File: src/rtl/mux_scan.sv
// N_CH-channel valid/ready multiplexer with manual select or round-robin dwell scanning.
// Define MUX_SCAN_PARITY_EN to register even parity of out_data on out_parity.
module mux_scan #(
  parameter int N_CH  = 4,
  parameter int WIDTH = 8,
  parameter int DWELL = 4,
  localparam int CW   = (N_CH > 1) ? $clog2(N_CH) : 1
) (
  input  logic                    clk,
  input  logic                    rst_n,
  input  logic                    mode,
  input  logic [CW-1:0]           sel,
  input  logic [N_CH*WIDTH-1:0]   in_data,
  input  logic [N_CH-1:0]         in_valid,
  output logic [N_CH-1:0]         in_ready,
  output logic [WIDTH-1:0]        out_data,
  output logic [CW-1:0]           out_ch,
  output logic                    out_valid,
  input  logic                    out_ready,
  output logic                    out_parity
);

  typedef enum logic {DWELL_ST, ADV} state_t;

  state_t           state, state_nxt;
  logic [CW-1:0]    cur, cur_nxt, sel_clamp;
  logic [7:0]       dcnt, dcnt_nxt;
  logic             gate_open, cur_valid, xfer;
  logic [WIDTH-1:0] cur_data;

  assign cur_valid = in_valid[cur];
  assign cur_data  = in_data[cur*WIDTH +: WIDTH];
  assign sel_clamp = (int'(sel) >= N_CH) ? CW'(N_CH - 1) : sel;

  // The active channel may hand over a beat only when the output register can
  // take it, outside reset, and never during the scan advance cycle.
  assign gate_open = rst_n && (!out_valid || out_ready) && !(mode && (state == ADV));
  assign xfer      = gate_open && cur_valid;

  always_comb begin
    in_ready = '0;
    if (gate_open) in_ready[cur] = 1'b1;
  end

  always_ff @(posedge clk or negedge rst_n) begin
    if (!rst_n) begin
      state <= DWELL_ST;
      cur   <= '0;
      dcnt  <= '0;
    end else begin
      state <= state_nxt;
      cur   <= cur_nxt;
      dcnt  <= dcnt_nxt;
    end
  end

  always_comb begin
    state_nxt = state;
    cur_nxt   = cur;
    dcnt_nxt  = dcnt;
    if (!mode) begin
      state_nxt = DWELL_ST;
      dcnt_nxt  = '0;
      cur_nxt   = sel_clamp;
    end else begin
      case (state)
        DWELL_ST: begin
          if (xfer) begin
            if (dcnt == 8'(DWELL - 1)) state_nxt = ADV;
            else                       dcnt_nxt  = dcnt + 8'd1;
          end else if (gate_open && !cur_valid) begin
            state_nxt = ADV;
          end
        end
        ADV: begin
          cur_nxt   = (cur == CW'(N_CH - 1)) ? '0 : cur + CW'(1);
          dcnt_nxt  = '0;
          state_nxt = DWELL_ST;
        end
        default: state_nxt = DWELL_ST;
      endcase
    end
  end

  always_ff @(posedge clk or negedge rst_n) begin
    if (!rst_n) begin
      out_valid <= 1'b0;
      out_data  <= '0;
      out_ch    <= '0;
    end else if (xfer) begin
      out_valid <= 1'b1;
      out_data  <= cur_data;
      out_ch    <= cur;
    end else if (out_ready) begin
      out_valid <= 1'b0;
    end
  end

`ifdef MUX_SCAN_PARITY_EN
  always_ff @(posedge clk or negedge rst_n) begin
    if (!rst_n)    out_parity <= 1'b0;
    else if (xfer) out_parity <= ^cur_data;
  end
`else
  assign out_parity = 1'b0;
`endif

endmodule
File: config.mk
export PLATFORM = asap7
export DESIGN_NAME = mux_scan
export DESIGN_NICKNAME = d
export VERILOG_FILES = /design/src/rtl/mux_scan.sv
export SDC_FILE = /design/constraint.sdc
export NUM_CORES = 1
export LEC_CHECK = 0
export BUFFER_PORTS_ARGS = -buffer_cell BUFx2_ASAP7_75t_R
export CORE_ASPECT_RATIO = 1.4
export CORE_MARGIN = 2
export CORE_UTILIZATION = 48
export CORNER = TC
export CTS_BUF_LIST = BUFx8_ASAP7_75t_R
export DETAILED_ROUTE_END_ITERATION = 10
export GPL_ROUTABILITY_DRIVEN = 0
export PLACE_DENSITY = 0.79
export SLEW_MARGIN = 20
export SYNTH_ARGS = -nofsm -noshare
export SYNTH_HDL_FRONTEND = slang
export SYNTH_SLANG_ARGS = --single-unit
File: constraint.sdc
# times in ps, capacitances in fF
create_clock -name clk -period 269 [get_ports clk]
set_input_delay 13.45 -clock clk [delete_from_list [all_inputs] [get_ports clk]]
set_output_delay 13.45 -clock clk [all_outputs]
set_load 1 [all_outputs]
==> metrics.md, run 1 <==
| Metric | Value |
|---|---|
| Number of global-route vias before repair | `1807` |
| Total clock sinks | `22` |
| Clk root buf | `BUFx8` |
| Die Ht | `11.9 µm` |
| Placement Rows | `28` |
| Worst Tran Pin Value | `84.5 ps` |
| Crit path kind | `flop to flop` |
| Worst setup SP type | `flop` |
| Initial DRC Count | `49` |
| Global router's overall resource usage | `5.50%` |
| Slowest cell delay on critical path | `76 ps` |
| Clk_skew | `1.79 ps` |
| Worst hold path type | `primary input to flop` |
| Routed wire length | `542 µm` |
| Vias per cell | `5.65` |
| Leakage | `22.3 nW` |
| CTS Buffer Depth | `2` |
| Drt pass-1 iters | `3` |
| Max-slew headroom | `73.6%` |
| M2 WL | `181 µm` |
| Initial Util | `51.3%` |
| Synth warnings | `1` |
| CP Capture Type | `flop` |
| Commonest non-fill, non-tap cell in the layout | `BUFx2` |
| Data required time of the worst path | `297 ps` |
| Via count | `1849` |
| Grt ovf | `0` |
| Status | `finished, violations left` |
| # IOs | `58` |
| Pins Over Slew Limit | `0` |
| Final setup fails | `2` |
| #FFs+latches synth | `22` |
| Mapped Cells | `175` |
| Final period utilization | `102%` |
| Max cap viols | `0` |
| PD cells | `10900 nW/µm²` |
| Worst path slowest cell | `DFFASRHQNx1` |
| CTS tree | `done` |
| FF-to-FF setup slack | `-4 ps` |
| DP HPWL | `448 µm` |
| Clock transition at path regs | `16 ps` |
| CP bufs+invs | `1` |
| FF-to-FF path depth | `6` |
| Most frequent cells in the layout | `61 x BUFx2, 37 x INVx1, 22 x DFFASRHQNx1, 22 x TIEHIx1, 21 x OA211x2` |
| Die ar. | `115 µm²` |
| Worst ir drop on vdd | `7.36 mV` |
| First-pass GRT wire length | `810 µm` |
| I/O Buffers | `56` |
| Crit path depth | `6` |
| Final Hold Fails | `0` |
| Hold WS | `4.56 ps` |
| Synth cell types | `22` |
| Ant. Diodes | `0` |
| CP top delay family | `simple AND/OR/NAND/NOR gates` |
| Fmax | `3660 MHz` |
| RSZ-0062 raised after global routing | `true` |
| Ranking of synthesized cells by area | `DFFASRHQNx1 39%, OA211x2 11%, OAI21x1 8.6%` |
| Drt drc | `0` |
| WL/cell | `1.66 µm` |
| Core ar. | `42.0 µm²` |
| Synth Cell Area | `21.6 µm²` |
| Hold path cells | `3` |
| Arr. time, crit path | `301 ps` |
| Area Growth Syn to Fin | `40.0%` |
| Num CTS Buffers | `3` |
| Synth area leader | `DFFASRHQNx1` |
| Share of cells above drive strength 1 | `43.5%` |
| Final Util | `71.8%` |
| Worst-Skew Late Latency | `45 ps` |
| Routed wl M4 | `40 µm` |
| Final worst path period need | `273 ps` |
| Sequential fraction of the synthesis area | `38.6%` |
| Synth top area share | `38.6%` |
| Mapped Avg Cell Area | `0.123 µm²` |
| M3 WL | `272 µm` |
| Routed Antenna Nets | `0` |
| Failing checks | `negative setup slack` |
| Critical path, cell by cell | `NAND2x1, OA211x2, OR4x1, BUFx6f, XOR2x2, AND2x2` |
| Worst Path Max Fanout | `7` |
| H-tree depth | `1` |
| Final net count | `315` |
| Fin worst setup slack | `-4.07 ps` |
| Die width | `9.67 µm` |
| Maximum number of pins on one net before global-route repair | `35` |
synth_stat cells:
library cell,count
OR2x2,1
OR3x1,17
NAND2x1,20
TIEHIx1,1
OR5x1,1
OA211x2,21
AOI211x1,1
OA21x2,4
NOR2x1,1
OR4x1,2
AOI21x1,1
AND2x2,4
AO21x1,4
OAI21x1,16
TIELOx1,1
BUFx6f,2
XOR2x2,3
DFFASRHQNx1,22
BUFx2,8
AND4x1,2
INVx1,37
AND3x1,6
layer usage:
layer	up-vias	track usage [%]	part of all wire, %
M1	748	-	-
M2	962	10.5	33
M3	106	12.0	50
M4	33	1.37	7.4
M5	0	2.69	8.7
M6	0	0	0
M7	-	0	0
worst reg2reg max path: stages, from the launching register on:
cell         delay [ps]
DFFASRHQNx1          76
NAND2x1              14
OA211x2              41
OR4x1                46
BUFx6f               25
XOR2x2               35
AND2x2               19
per-stage QoR:
stage          worst slack, ps  instances  setup TNS, ps  power [W]  area [µm²]
2_1_floorplan             2.43        196              0   0.000211        22.5
3_3_place_gp              2.81        315              0   0.000260        28.9
3_5_place_dp             0.434        315              0   0.000261        28.9
4_1_cts                  -3.86        323          -3.86   0.000329        29.9
5_1_grt                  -8.51        327          -28.6   0.000343        30.2
6_report                 -4.07        327          -5.96   0.000329        30.2
layout make-up:
cell class	count	area [µm²]
inverters	37	1.62
flip-flops and latches	22	8.34
repair buffers	82	6.43
well taps	56	1.63
fillers	252	11.8
clock buffers	3	0.525
tie cells	23	1.01
multi-input cells	104	10.7
sequential cells by signal (all words and copies together) (netlist names):
name	cells
out_data	8
out_ch	2
state	1
cur	2
out_valid	1
dcnt	8
worst paths after layout:
path	to	start
hold / removal	dcnt[7]$_DFFE_PN0P_	mode
hold reg to reg	out_data[4]$_DFFE_PN0P_	out_data[4]$_DFFE_PN0P_
setup reg to reg	dcnt[0]$_DFFE_PN0P_	cur[0]$_DFFE_PN0P_
max in group asynchronous	dcnt[6]$_DFFE_PN0P_	rst_n
setup / recovery	dcnt[0]$_DFFE_PN0P_	cur[0]$_DFFE_PN0P_
min in group asynchronous	out_ch[1]$_DFFE_PN0P_	rst_n
power breakdown:
part	internal (W)	switching (W)	total [W]
registers	0.000104	0.0000168	0.000121
logic	0.0000751	0.0000660	0.000141
clock network	0.0000381	0.0000289	0.0000670
total	0.000218	0.000112	0.000329
cell families after synthesis:
kind of cell,Yosys count,synth area share (%)
and+or+nand+nor,54,22.3
AOI/OAI and AO/OA,47,24.9
buffers and inverters,47,11.6
DFF,22,38.6
xor gates and xnor gates,3,2.23
other,2,0.405
timing repair:
| action | CTS | global route |
|---|---|---|
| resized for setup | 2 | 2 |
| hold endpoints to repair | 25 | 0 |
| pin swaps | 0 | 3 |
| setup endpoints to repair | 2 | 10 |
| gates cloned | 0 | 1 |
| setup buffers | 0 | 3 |
| hold buffers | 5 | 0 |
Note: power is estimated with default switching activity, not from simulation.
==> run 2, diff against run 1 <==
Clock period 269 ps to 250 ps, I/O delays scaled along.
==> run 2 against run 1 <==
The flow still finishes with violations (negative setup slack). Clock power grew 30%. Maximum frequency shrank 3.0%. Global-route usage grew 0.46 points. Cell area grew 6.8%. Utilization grew 4.9 points. First-iteration DRC count shrank 35%. Sequential cell count is the same. Routed wire length grew 8.1%. Sequential power grew 9%.
==> metrics.md, run 2 (synthesis results as in run 1) <==
| Metric | Value |
|---|---|
| Sw Ratio | `33.0% (-0.89 points)` |
| # IOs | `58 (unchanged)` |
| Global router's overall resource usage | `5.97% (+0.46 points)` |
| Maximum number of pins on one net before global-route repair | `24 (-31%)` |
| Post-route cell area | `32.3 µm² (+6.8%)` |
| Clk root buf | `BUFx8` |
| Final Util | `76.7% (+4.9 points)` |
| Initial Util | `51.3% (unchanged)` |
| TNS Setup | `-273 ps (-267 ps)` |
| Grt ovf | `0 (unchanged)` |
| Leakage | `25.5 nW (+14%)` |
| PD cells | `12100 nW/µm² (+11%)` |
| Num CTS Buffers | `3 (unchanged)` |
| Hold WS | `1.99 ps (-2.57 ps)` |
| Commonest non-fill, non-tap cell in the layout | `BUFx2` |
| Worst hold path type | `primary input to flop` |
| Die Ht | `11.9 µm (unchanged)` |
| Arr. time, crit path | `310 ps (+8 ps)` |
| Worst setup SP type | `flop` |
| Max cap viols | `0 (unchanged)` |
| Final cell count without fillers | `343 (+4.9%)` |
| Placed Cells | `320 (+1.6%)` |
| Failing checks | `negative setup slack` |
| Placed inst area | `29.4 µm² (+1.5%)` |
| Final Hold Fails | `0 (unchanged)` |
| Share of cells above drive strength 1 | `48.4% (+4.9 points)` |
| Flop pwr share | `33.9% (-2.9 points)` |
| Vias per cell | `5.78 (+2.2%)` |
| DP HPWL | `443 µm (-1.2%)` |
| CP Capture Type | `flop` |
| Worst ir drop on vdd | `5.90 mV (-20%)` |
| CTS tree | `done` |
| Sw power | `0.000129 W (+16%)` |
| M3 WL | `297 µm (+9.2%)` |
| I/O Buffers | `56 (unchanged)` |
| Worst-Skew Late Latency | `45 ps (about the same)` |
| Worst Tran Pin Value | `67.5 ps (-17.0 ps)` |
| Total clock sinks | `22 (unchanged)` |
| Pins Over Slew Limit | `0 (unchanged)` |
| Drt pass-1 iters | `2 (-1)` |
| Die ar. | `115 µm² (unchanged)` |
| Area Growth Syn to Fin | `49.5%` |
| Status | `finished, violations left` |
| Drt drc | `0 (unchanged)` |
| CTS Buffer Depth | `2 (unchanged)` |
| Share of total power in the clock network | `22.2% (+1.8 points)` |
| H-tree depth | `1 (unchanged)` |
| Most frequent cells in the layout | `60 x BUFx2, 35 x INVx1, 30 x BUFx3` |
| Routed Antenna Nets | `0 (unchanged)` |
| Via count | `1983 (+7.2%)` |
| Routed wl M4 | `55 µm (+38%)` |
| Fmax | `3550 MHz (-3.0%)` |
| Clk_skew | `1.66 ps (-0.137 ps)` |
| Clock transition at path regs | `16 ps (about the same)` |
| Worst Path Max Fanout | `8 (+1)` |
| Internal Power | `0.000262 W (+20%)` |
| Final worst path period need | `281 ps (+8.39 ps)` |
| Placement Rows | `28 (unchanged)` |
| Fin worst setup slack | `-31.5 ps (-27.4 ps)` |
| Data required time of the worst path | `278 ps (-19 ps)` |
| Final net count | `330 (+4.8%)` |
| Biggest regs | `dcnt x8, out_data x8` |
| Routed wire length | `586 µm (+8.1%)` |
| Crit path kind | `flop to flop` |
| Ant. Diodes | `0 (unchanged)` |
| First-pass GRT wire length | `878 µm (+8.4%)` |
| Core ar. | `42.0 µm² (unchanged)` |
| Die width | `9.67 µm (unchanged)` |
| Comb pwr share | `43.9% (+1.0 points)` |
| Final period utilization | `113% (+11 points)` |
| Max-slew headroom | `78.9% (+5.3 points)` |
| Final setup fails | `18 (+16)` |
| WL/cell | `1.71 µm (+3.1%)` |
| Initial DRC Count | `32 (-35%)` |
| RSZ-0062 raised after global routing | `true` |
| Number of global-route vias before repair | `1869 (+3.4%)` |
| FF-to-FF setup slack | `-31 ps (-27 ps)` |
| M2 WL | `187 µm (+3.3%)` |
==> run 2: area by class of cell <==
type | count | area [µm²]
Tie cell | 23 | 1.01
Fill cell | 225 | 9.78
Sequential cell | 22 | 8.34
Timing Repair Buffer | 97 | 8.09
Multi-Input combinational cell | 104 | 10.8
Clock buffer | 4 | 0.700
Inverter | 37 | 1.71
Tap cell | 56 | 1.63
==> run 2: critical path: stages, from the launching register on <==
cell,delay (ps)
DFFASRHQNx1,79
NAND2x1,14
OA211x2,42
OR4x2,61
BUFx6f,28
OAI21x1,11
OA211x2,27
==> run 2: path summary, 6_finish.rpt <==
kind	start	end	cells after the start
worst max-delay path	cur[0]$_DFFE_PN0P_	dcnt[3]$_DFFE_PN0P_	6
worst min register to register	out_data[3]$_DFFE_PN0P_	out_data[3]$_DFFE_PN0P_	1
worst min-delay path	mode	dcnt[7]$_DFFE_PN0P_	3
max in group asynchronous	rst_n	cur[1]$_DFFE_PN0P_	3
min in group asynchronous	rst_n	out_valid$_DFFE_PN0P_	3
worst max register to register	cur[0]$_DFFE_PN0P_	dcnt[3]$_DFFE_PN0P_	6
==> run 2: per-stage QoR <==
step           worst slack, ps  total power [W]
6_report                 -31.5         0.000391
5_1_grt                  -34.4         0.000404
4_1_cts                  -29.7         0.000380
3_5_place_dp             -34.7         0.000282
3_3_place_gp             -30.8         0.000280
2_1_floorplan            -16.4         0.000228
==> run 2: per-layer routing <==
metal,vias to the layer above,track usage [%],part of all wire (%)
M1,779,-,-
M2,1020,11.8,32
M3,143,12.8,51
M4,41,1.44,9.4
M5,0,2.72,7.8
M6,0,0,0
M7,-,0,0
==> run 2: power groups by stage <==
stage          clock (W)  sequential (W)  combinational (W)
6_report       0.0000869        0.000132           0.000171
3_3_place_gp           0        0.000132           0.000148
3_5_place_dp           0        0.000133           0.000149
4_1_cts        0.0000874        0.000131           0.000162
2_1_floorplan          0        0.000131          0.0000965
5_1_grt        0.0000907        0.000134           0.000180
==> run 2: repair_timing <==
item | CTS | global route
gates cloned | 2 | 1
endpoints found under the setup margin | 20 | 19
setup buffers | 4 | 7
endpoints found under the hold margin | 25 | 0
pin swaps | 8 | 5
hold buffers | 5 | 0
gates resized for setup | 15 | 5
==> run 3, diff against run 2 <==
==> constraint.sdc (replaced) <==
# times in ps, capacitances in fF
create_clock -name clk -period 250 [get_ports clk]
set_input_delay 75 -clock clk [delete_from_list [all_inputs] [get_ports clk]]
set_output_delay 75 -clock clk [all_outputs]
set_load 1 [all_outputs]
==> run 3 against run 2 <==
The flow still finishes with violations (negative setup slack). Routed wire length shrank 2.2%. Count of clock-buffer cells in the layout shrank 1. Final cell count shrank 2.0%. Global-route usage is essentially flat. Critical path type is now flop to output port. Sequential cell count is the same. Register-to-register slack lost 3 ps. First-iteration DRC count grew 22%. Critical endpoint is now in_ready[3]. Clock power shrank 11%. Worst setup slack lost 11 ps. Non-clock buffer count shrank 7. Clock skew grew 0.27 ps. Highest routed layer unchanged.
==> metrics.md, run 3 (synthesis results as in run 1) <==
| Metric | Value |
|---|---|
| Pins Over Slew Limit | `0 (unchanged)` |
| Max cap viols | `0 (unchanged)` |
| Initial Util | `51.3% (unchanged)` |
| Total clock sinks | `22 (unchanged)` |
| Final period utilization | `117% (+4.3 points)` |
| Placed inst area | `29.7 µm² (+1.2%)` |
| Multi-input logic area | `10.8 µm² (unchanged)` |
| Die ar. | `115 µm² (unchanged)` |
| Post-route cell area | `31.5 µm² (-2.3%)` |
| Crit path kind | `flop to output port` |
| WL/cell | `1.71 µm (-0.18%)` |
| Leakage | `24.7 nW (-3.3%)` |
| FILL cells | `232 (+3.1%)` |
| Arr. time, crit path | `217 ps (-93 ps)` |
| Grt ovf | `0 (unchanged)` |
| Via count | `1956 (-1.4%)` |
| Maximum number of pins on one net before global-route repair | `23 (-4.2%)` |
| FF-to-FF setup slack | `-35 ps (-3 ps)` |
| Post-Place Setup Slack | `-45.6 ps (-10.9 ps)` |
| Worst Tran Pin Value | `66.2 ps (-1.28 ps)` |
| H-tree depth | `1 (unchanged)` |
| Initial DRC Count | `39 (+22%)` |
| Worst setup SP type | `flop` |
| Biggest regs | `dcnt x8, out_data x8` |
| Max-slew headroom | `79.3% (+0.40 points)` |
| Global router's overall resource usage | `5.99% (+0.022 points)` |
| Status | `finished, violations left` |
| Final setup fails | `22 (+4)` |
| Final Hold Fails | `0 (unchanged)` |
| Core ar. | `42.0 µm² (unchanged)` |
| Fin worst setup slack | `-42.1 ps (-10.6 ps)` |
| Failing checks | `negative setup slack` |
| Clock transition at path regs | `17 ps (about the same)` |
| Ant. Diodes | `0 (unchanged)` |
| Worst Path Max Fanout | `3 (-5)` |
| Drt pass-1 iters | `4 (+2)` |
| First-pass GRT wire length | `878 µm (unchanged)` |
| Worst-Skew Late Latency | `46 ps (about the same)` |
| Data required time of the worst path | `175 ps (-103 ps)` |
| Num CTS Buffers | `3 (unchanged)` |
| Area Growth Syn to Fin | `46.2%` |
| Clk_skew | `1.93 ps (+0.272 ps)` |
| Reg-to-Reg Start | `cur[0]$_DFFE_PN0P_` |
| Drt drc | `0 (unchanged)` |
| CTS tree | `done` |
| Final net count | `323 (-2.1%)` |
| Die Ht | `11.9 µm (unchanged)` |
| Worst setup endpoint | `in_ready[3]` |
| R2r endpoint | `dcnt[3]$_DFFE_PN0P_` |
| I/O Buffers | `56 (unchanged)` |
| Most frequent cells in the layout | `53 x BUFx2, 36 x INVx1, 29 x BUFx3` |
| Routed Antenna Nets | `0 (unchanged)` |
| CP Launch Point | `out_valid$_DFFE_PN0P_` |
| Commonest non-fill, non-tap cell in the layout | `BUFx2` |
| Placement Rows | `28 (unchanged)` |
| Worst ir drop on vdd | `7.61 mV (+29%)` |
| Share of cells above drive strength 1 | `46.8% (-1.6 points)` |
| Vias per cell | `5.82 (+0.69%)` |
| # IOs | `58 (unchanged)` |
| RSZ-0062 raised after global routing | `true` |
| FF-to-FF path depth | `7 (+1)` |
| Die width | `9.67 µm (unchanged)` |
| CTS Buffer Depth | `2 (unchanged)` |
| Number of global-route vias before repair | `1826 (-2.3%)` |
| PD cells | `11900 nW/µm² (-1.7%)` |
| CP Capture Type | `output port` |
| Routed wire length | `573 µm (-2.2%)` |
| Fmax | `3420 MHz (-3.6%)` |
| Worst hold path type | `primary input to flop` |
| DP HPWL | `465 µm (+4.9%)` |
| Register area | `8.34 µm² (unchanged)` |
| Final worst path period need | `292 ps (+10.6 ps)` |
| Clk root buf | `BUFx8` |
[run 3: worst min-delay path by stage]
stage               slack [ps]  depth (start not counted)                       to                     from
finish                      43                          2    out_valid$_DFFE_PN0P_                out_ready
global route                43                          2    out_valid$_DFFE_PN0P_                out_ready
CTS                         43                          2    out_valid$_DFFE_PN0P_                out_ready
detailed placement          57                          1  out_data[1]$_DFFE_PN0P_  out_data[1]$_DFFE_PN0P_
global placement            56                          1  out_data[3]$_DFFE_PN0P_  out_data[3]$_DFFE_PN0P_
floorplan                   54                          0       cur[0]$_DFFE_PN0P_                    rst_n
[run 3: per-stage QoR]
step                      power [W]  util (%)  hold WS [ps]  std cells  setup TNS [ps]
after floorplan            0.000228         -          53.8        196            -123
after CTS                  0.000369      73.8          42.8        333            -345
after global routing       0.000389      75.0          43.5        336            -597
after detailed placement   0.000286      70.7          57.0        324            -566
final                      0.000375      75.0          42.9        336            -480
after global placement     0.000284      70.7          56.0        324            -534
[run 3: area by class of cell]
class,instances,share of cell area (%)
multi-input combinational,104,34.2
tap,56,5.18
inverter,37,5.18
clock inverter,1,0.231
tie,23,3.19
sequential,22,26.4
clock buffer,3,1.66
timing repair buffer,90,23.9
[run 3: metal layers]
metal  global-route usage [%]  wire [µm]
M2                       11.1        182
M3                       13.4        298
M4                       2.06         53
M5                       2.29         38
M6                          0          0
M7                          0          0
[run 3: worst max-delay path: stages (launching register included)]
cell and delay [ps]:
DFFASRHQNx1 66, OAI21x1 17, AO21x1 29, OR3x1 32, INVx1 10, BUFx3 17
[run 3: repair_timing]
action                     CTS  global route
setup endpoints to repair   19            23
setup buffers                5             3
gates resized for setup      8             6
hold buffers                 0             0
pin swaps                   12             5
[run 3: report_power, final]
part | internal, W | switching [W] | total [W]
clock network | 0.0000426 | 0.0000350 | 0.0000776
registers | 0.000112 | 0.0000195 | 0.000132
logic | 0.0000916 | 0.0000743 | 0.000166
